<file path="src/rtl/pwm_wave_generator.sv">
// PWM generator with double-buffered period/high-time registers.
// New settings are adopted only at period boundaries, so no period is ever cut short or stretched.
module pwm_wave_generator #(
    parameter int WIDTH = 17
) (
    input  logic             clk,
    input  logic             reset,
    input  logic             enable,
    input  logic             load,
    input  logic [WIDTH-1:0] period_in,
    input  logic [WIDTH-1:0] high_in,
    output logic             pwm_out,
    output logic             period_done,
    output logic             active
);

    typedef enum logic {IDLE, RUN} state_t;

    localparam logic [WIDTH-1:0] ONE = {{(WIDTH-1){1'b0}}, 1'b1};

    state_t           state, state_n;
    logic [WIDTH-1:0] pending_period, pending_high;
    logic [WIDTH-1:0] pending_period_n, pending_high_n;
    logic [WIDTH-1:0] period_q, high_q, period_n, high_n;
    logic [WIDTH-1:0] cnt, cnt_n;
    logic             boundary;
    logic             pwm_n, done_n;

    assign boundary = (state == RUN) && (cnt == period_q - ONE);

    always_comb begin
        // A load on the boundary cycle passes straight through to the next period.
        pending_period_n = load ? period_in : pending_period;
        pending_high_n   = load ? high_in   : pending_high;
        state_n  = state;
        cnt_n    = cnt;
        period_n = period_q;
        high_n   = high_q;
        case (state)
            IDLE: begin
                cnt_n = '0;
                if (enable && (period_q != '0)) begin
                    state_n = RUN;
                end else begin
                    period_n = pending_period;
                    high_n   = pending_high;
                end
            end
            RUN: begin
                if (boundary) begin
                    period_n = pending_period_n;
                    high_n   = pending_high_n;
                    cnt_n    = '0;
                    state_n  = (enable && (pending_period_n != '0)) ? RUN : IDLE;
                end else begin
                    cnt_n = cnt + ONE;
                end
            end
            default: begin
                state_n = IDLE;
                cnt_n   = '0;
            end
        endcase
        // Outputs are computed from next-state values so they can be registered.
        pwm_n  = (state_n == RUN) && (cnt_n < high_n);
        done_n = (state_n == RUN) && (cnt_n == period_n - ONE);
    end

    always_ff @(posedge clk) begin
        if (reset) begin
            state          <= IDLE;
            cnt            <= '0;
            pending_period <= '0;
            pending_high   <= '0;
            period_q       <= '0;
            high_q         <= '0;
            pwm_out        <= 1'b0;
            period_done    <= 1'b0;
            active         <= 1'b0;
        end else begin
            state          <= state_n;
            cnt            <= cnt_n;
            pending_period <= pending_period_n;
            pending_high   <= pending_high_n;
            period_q       <= period_n;
            high_q         <= high_n;
            pwm_out        <= pwm_n;
            period_done    <= done_n;
            active         <= (state_n == RUN);
        end
    end

endmodule

</file>
<file path="config.mk">
export PLATFORM = asap7
export DESIGN_NAME = pwm_wave_generator
export DESIGN_NICKNAME = d
export VERILOG_FILES = /design/src/rtl/pwm_wave_generator.sv
export SDC_FILE = /design/constraint.sdc
export NUM_CORES = 1
export LEC_CHECK = 0
export ABC_AREA = 1
export BUFFER_PORTS_ARGS = -buffer_cell BUFx2_ASAP7_75t_R
export CORE_MARGIN = 1
export CORE_UTILIZATION = 24
export CORNER = BC
export CTS_BUF_LIST = BUFx16f_ASAP7_75t_R
export CTS_CLUSTER_DIAMETER = 15
export DETAILED_ROUTE_END_ITERATION = 7
export PLACE_DENSITY = 0.47
export SYNTH_ARGS = -nofsm -noshare
export SYNTH_HDL_FRONTEND = slang
export SYNTH_SLANG_ARGS = --single-unit
</file>
<file path="constraint.sdc">
# times in ps, capacitances in fF
create_clock -name clk -period 550 [get_ports clk]
set_clock_uncertainty 5 [all_clocks]
set_input_delay 110 -clock clk [delete_from_list [all_inputs] [get_ports clk]]
set_output_delay 110 -clock clk [all_outputs]
set_load 10 [all_outputs]
</file>
==> results.txt, run 1 <==
Status -> finished clean
Vias in the first global route -> 6,579
Commonest cells after routing, fill and taps aside -> 137 x NAND2x1, 131 x NOR2x1, 102 x INVx1
Period minus WS final -> 501.8 ps
Compound-Gate Fraction of Synth Area -> 0.2255
Post-CTS Setup Repair Bufs -> 0
Final-report hold violation count -> 0
Yosys warnings -> 1
Clk buf depth -> 2
Adder-Cell Fraction of Synth Area -> 0
DRT Pass-1 Iters -> 4
Clock share of power -> 0.342
CTS root buf -> BUFx16f
Post-Syn Instances -> 895
Worst endpoint required time -> 580 ps
Clk pin slew, worst setup/hold paths -> 10 ps
H-tree levels -> 3
Crit Path Max Fanout -> 17
Hold buffers post-CTS -> 0
Worst flop-to-flop path endpoint -> period_done
Starting DRT DRC Count -> 106
Most common cell after layout, fill and taps aside -> NAND2x1
Fraction of power spent switching nets -> 0.3433
DRC -> 0
Critical path origin -> period_q[10]
Slew headroom -> 0.4923
Core box area -> 415.5 um^2
Final core utilization -> 0.2651
Worst EP arrival -> 532 ps
Starting Density -> 0.2439
Vert. Die Dim -> 22.55 um
Die ar. -> 508.5 um^2
Synth Register Bits -> 88
Die W -> 22.55 um
DRT antenna net count -> 0
Simple-gate share of the synthesized area -> 0.3931
HP Class -> reg2reg
Port Buffers -> 40
Largest net degree at the start of global routing -> 59
Mapped Nets -> 933
Clock Latency Late Sink -> 40 ps
Number of CTS-inserted buffers -> 9
Startpoint Class -> flop
Synth unique cells -> 29
Final wirelength -> 2.395 mm
Hold Path End -> high_q[2]
Nets -> 950
Net Sw Power -> 0.2971 mW
First-pass GRT wire length -> 3.662 mm
Peak supply drop -> 2661 uV
IO Pins -> 41
Reg2reg start -> period_q[10]
Pwr Total -> 0.8656 mW
Post-synth top area share -> 0.2532
Max Cap Viol -> 0
Hold slack -> 43.14 ps
Sequential-to-total area share from yosys stat -> 0.2532
Count of clock tree sinks -> 88
Syn Area/Cell -> 0.1133 um^2
Worst-Margin Slew -> 162.5 ps
CTS tree -> done
PostCTS Resize Cnt -> 0
Final period utilization -> 0.9123
Ant diodes -> 0
R2r setup slk -> 48 ps
Unrepaired setup endpoints after global routing -> false
Hold Crit Start -> high_q[2]
Routability congestion estimate -> 0.5513
Via Count -> 7,071
Routed vias/inst -> 6.627
Dpl hpwl -> 1.805 mm
Reg2Reg Depth -> 18
All-Layer GR Usage -> 0.05827
Mapped cell area -> 101.4 um^2
Combinational Power Share -> 0.341
Xor and xnor area share after synthesis -> 0.05121
Setup tns final -> 0 ps
Drt wl/cell -> 2.245 um
Area grow syn2layout -> 8.674%
Top cell type by total area after synthesis -> DFFHQNx1
# setup viols final -> 0
Layout cell share with drive strength beyond 1 -> 0.2955
Final-report max-slew violation count -> 0
Largest family of logic cells by synthesized area -> simple AND/OR/NAND/NOR gates
Total gr overflow -> 0
WHS Path Cells -> 3
# rows -> 75
Pint -> 0.5684 mW
Reg power frac -> 0.317
Critical path class -> reg2reg
Synth area leaders -> DFFHQNx1 25%, NAND2x1 12%, NOR2x1 11%, OA21x2 9.1%, AOI21x1 5.5%
Max Clk Rate -> 1993 MHz
Worst setup EP type -> flop
Leakage -> 69.46 nW
Power Density -> 7858 nW/um^2
[area by class of cell]
| type | count | area (um^2) |
|---|---|---|
| Sequential cell | 88 | 25.68 |
| Clock inverter | 5 | 0.3208 |
| Tap cell | 150 | 4.374 |
| Fill cell | 1908 | 305.4 |
| Clock buffer | 11 | 3.528 |
| Inverter | 103 | 4.534 |
| Multi-Input combinational cell | 661 | 67.90 |
| Timing Repair Buffer | 49 | 3.820 |
[state kept, by name, indices dropped and copies added, names as in the netlist]
signal          cells
cnt                17
high_q             17
pending_high       17
pending_period     17
period_q           17
period_done         1
pwm_out             1
state               1
[per-stage QoR]
stage / area, um^2 / std cells / worst slack [ps]
floorplan: 101.4 / 895 / 126.0
global placement: 106.3 / 1051 / 54.35
CTS: 110.2 / 1067 / 49.98
finish: 110.2 / 1067 / 48.22
detailed placement: 106.3 / 1051 / 46.85
global route: 110.2 / 1067 / 23.13
[power by group through the flow]
stage	clock, mW	sequential, mW	combinational, mW
detailed placement	0	0.281	0.296
global placement	0	0.281	0.296
CTS	0.298	0.275	0.297
global route	0.307	0.275	0.310
finish	0.296	0.275	0.295
floorplan	0	0.277	0.266
[per-layer routing]
layer / vias up / routed length (um) / global-route usage
M3: 181 / 1166 / 0.1178
M6: 0 / 0 / 0
M1: 2887 / - / -
M5: 0 / 45 / 0.01276
M4: 43 / 84 / 0.01138
M7: - / 0 / 0
M2: 3960 / 1098 / 0.1400
[critical path, stage by stage, from the launching register on]
cell      delay [ps]
DFFHQNx1          50
NAND2x1           21
NOR2x1            15
NAND2x1           29
NOR3x1            27
NAND3x1           34
AND2x2            37
INVx1             49
OA21x2            33
AOI21x1           24
NOR2x2            16
NAND2x2           18
NOR2x2            28
NAND3x1           25
NOR2x1            11
XOR2x2            25
NOR2x1             8
NAND2x1           10
NOR3x1            12
[cells by family after synthesis]
group | count (synthesis)
compound gates | 214
buf+inv | 146
simple gates | 415
flops | 88
xor+xnor | 32
[how the worst max path moves through the flow]
stage | endpoint | slack, ps
6_report | period_done | 48
3_5_place_dp | period_done | 47
2_1_floorplan | period_done | 126
5_1_grt | period_done | 23
4_1_cts | period_done | 50
3_3_place_gp | period_done | 54
[synth_stat cells, drive strengths merged]
cell type / n
AND4: 5
OAI21: 31
AO21: 30
AO32: 12
OA21: 90
AND2: 44
NAND2: 143
OR2: 30
DFFHQN: 88
XOR2: 27
NAND3: 22
AOI22: 2
OR4: 7
NOR2: 135
INV: 103
XNOR2: 5
OA22: 1
AND5: 1
NOR3: 14
BUF: 43
AND3: 14
AOI21: 48
Note: power is estimated with default switching activity, not from simulation.
==> inputs of run 2 (changes only) <==
--- a/config.mk
+++ b/config.mk
@@ -17,3 +17,4 @@
 export SYNTH_ARGS = -nofsm -noshare
 export SYNTH_HDL_FRONTEND = slang
 export SYNTH_SLANG_ARGS = --single-unit
+export TNS_END_PERCENT = 50
==> constraint.sdc (replaced) <==
# times in ps, capacitances in fF
create_clock -name clk -period 610 [get_ports clk]
set_clock_uncertainty 5 [all_clocks]
set_input_delay 122 -clock clk [delete_from_list [all_inputs] [get_ports clk]]
set_output_delay 122 -clock clk [all_outputs]
set_load 10 [all_outputs]
==> results.txt, run 2 (synthesis gave the netlist of run 1 again) <==
Max stage delay on crit path -> 59 ps (was 50 ps)
Ant diodes -> 0 (unchanged)
Post-CTS Setup Repair Bufs -> 0 (unchanged)
Hold buffers post-CTS -> 0 (unchanged)
Worst EP arrival -> 543 ps (was 532 ps)
Dpl hpwl -> 1.776 mm (was 1.805 mm)
Crit-path cells -> NAND2x2 -> NOR2x2 -> NAND2x2 -> OA21x2 -> NOR2x1 -> NAND2x1 -> NOR2x1 -> NAND2x1 -> NOR2x1 -> NAND2x2 -> BUFx3 -> AOI21x1 -> AOI21x1 -> NOR2x1 -> NAND3x1 -> INVx1 -> NAND3x2 -> INVx1 -> NAND2x1 -> AOI21x1 -> NOR2x1 -> NAND2x1 -> NOR3x1 (was NAND2x1 -> NOR2x1 -> NAND2x1 -> NOR3x1 -> NAND3x1 -> AND2x2 -> INVx1 -> OA21x2 -> AOI21x1 -> NOR2x2 -> NAND2x2 -> NOR2x2 -> NAND3x1 -> NOR2x1 -> XOR2x2 -> NOR2x1 -> NAND2x1 -> NOR3x1)
Max Clk Rate -> 1927 MHz (was 1993 MHz)
All-Layer GR Usage -> 0.05768 (was 0.05827)
Period minus WS final -> 518.9 ps (was 501.8 ps)
Die ar. -> 508.5 um^2 (unchanged)
Slew headroom -> 0.5126 (was 0.4923)
DRT Pass-1 Iters -> 3 (was 4)
Core box area -> 415.5 um^2 (unchanged)
Commonest cells after routing, fill and taps aside -> 137 x NAND2x1, 131 x NOR2x1, 101 x INVx1 (was 137 x NAND2x1, 131 x NOR2x1, 102 x INVx1)
Status -> finished clean (unchanged)
H-tree levels -> 3 (unchanged)
Vias in the first global route -> 6,648 (was 6,579)
Port Buffers -> 40 (unchanged)
Worst slack at placement -> 91.92 ps (was 46.85 ps)
Multi-input gate area -> 67.90 um^2 (unchanged)
CTS root buf -> BUFx16f (unchanged)
Clk buf depth -> 2 (unchanged)
Setup tns final -> 0 ps (unchanged)
Largest net degree at the start of global routing -> 59 (unchanged)
CTS tree -> done (unchanged)
Critical Path Slowest Stage Cell -> DFFHQNx1 (unchanged)
# setup viols final -> 0 (unchanged)
Total gr overflow -> 0 (unchanged)
Unrepaired setup endpoints after global routing -> false (unchanged)
Nets -> 949 (was 950)
Via Count -> 6,990 (was 7,071)
Layout cell share with drive strength beyond 1 -> 0.2959 (was 0.2955)
Critical path class -> reg2reg (unchanged)
Most common cell after layout, fill and taps aside -> NAND2x1 (unchanged)
Starting DRT DRC Count -> 86 (was 106)
HP Class -> reg2reg (unchanged)
Count of clock tree sinks -> 88 (unchanged)
Clk pin slew, worst setup/hold paths -> 12 ps (was 10 ps)
Max Cap Viol -> 0 (unchanged)
IO Pins -> 41 (unchanged)
Post-route setup slack -> 91.12 ps (was 48.22 ps)
Drt wl/cell -> 2.228 um (was 2.245 um)
Number of CTS-inserted buffers -> 9 (unchanged)
Area occupied by registers -> 25.68 um^2 (unchanged)
FILL cells -> 1,928 (was 1,908)
Clock Latency Late Sink -> 41 ps (was 40 ps)
# rows -> 75 (unchanged)
Routability congestion estimate -> 0.5494 (was 0.5513)
DRT antenna net count -> 0 (unchanged)
Vert. Die Dim -> 22.55 um (unchanged)
Top cell by count, worst path -> NOR2x1
Crit Path Max Fanout -> 25 (was 17)
Power Density -> 7221 nW/um^2 (was 7858 nW/um^2)
Peak supply drop -> 2699 uV (was 2661 uV)
PostCTS Resize Cnt -> 0 (unchanged)
Die W -> 22.55 um (unchanged)
Final wirelength -> 2.375 mm (was 2.395 mm)
Worst-Margin Slew -> 156.0 ps (was 162.5 ps)
Worst endpoint required time -> 634 ps (was 580 ps)
Starting Density -> 0.2439 (unchanged)
Final period utilization -> 0.8506 (was 0.9123)
Final-report max-slew violation count -> 0 (unchanged)
Area grow syn2layout -> 9.422% (was 8.674%)
Leakage -> 69.49 nW (was 69.46 nW)
Final-report hold violation count -> 0 (unchanged)
Routed vias/inst -> 6.557 (was 6.627)
DRC -> 0 (unchanged)
Startpoint Class -> flop (unchanged)
First-pass GRT wire length -> 3.653 mm (was 3.662 mm)
Worst setup EP type -> flop (unchanged)
-- run 2: cell count changes in the layout (fill, tap and decap cells not counted), sizes merged --
cell	change
BUF	-1
INV	-3
CKINVDC	+3
-- run 2: report_power, final --
| part | total (mW) | internal, mW | switching, mW |
|---|---|---|---|
| registers | 0.247 | 0.235 | 0.0118 |
| logic | 0.265 | 0.110 | 0.155 |
| clock network | 0.289 | 0.173 | 0.116 |
-- run 2: routing by layer --
metal | global-route usage | up-vias | share of wire | routed length (um)
M3 | 0.1192 | 170 | 0.49 | 1175
M4 | 0.01023 | 36 | 0.031 | 74
M2 | 0.1375 | 3900 | 0.46 | 1082
M6 | 0 | 0 | 0 | 0
M1 | - | 2884 | - | -
M5 | 0.01141 | 0 | 0.018 | 42
M7 | 0 | - | 0 | 0
-- run 2: worst max-delay path: cells and delay by family, from the launching register on --
kind | cells | cell delay [ps]
compound gates | 4 | 66
buf+inv | 3 | 76
flops | 1 | 59
simple gates | 16 | 279
-- run 2: final timing paths --
check / start / end / slack, ps / cells past startpoint
worst max-delay path: period_q[1] / period_done / 91 / 23
worst min register to register: high_q[2] / high_q[2] / 42 / 3
worst min-delay path: high_q[2] / high_q[2] / 42 / 3
worst max register to register: period_q[1] / period_done / 91 / 23
-- run 2: stage by stage --
step | cell area (um^2) | cells | hold WS (ps) | utilization | total power [mW]
after global placement | 106.1 | 1050 | 42.15 | 0.2553 | 0.5196
final | 110.9 | 1066 | 42.18 | 0.2669 | 0.8009
after floorplan | 101.4 | 895 | 40.63 | - | 0.4897
after CTS | 110.9 | 1066 | 42.45 | 0.2669 | 0.8073
after global routing | 110.9 | 1066 | 44.18 | 0.2669 | 0.8259
after detailed placement | 106.1 | 1050 | 42.15 | 0.2553 | 0.5195
-- run 2: layout make-up --
type | count | share of cell area
clock inverters | 5 | 0.01157
inverters | 103 | 0.04088
flip-flops and latches | 88 | 0.2315
well taps | 150 | 0.03944
repair buffers | 48 | 0.03260
clock buffers | 11 | 0.03181
multi-input cells | 661 | 0.6122
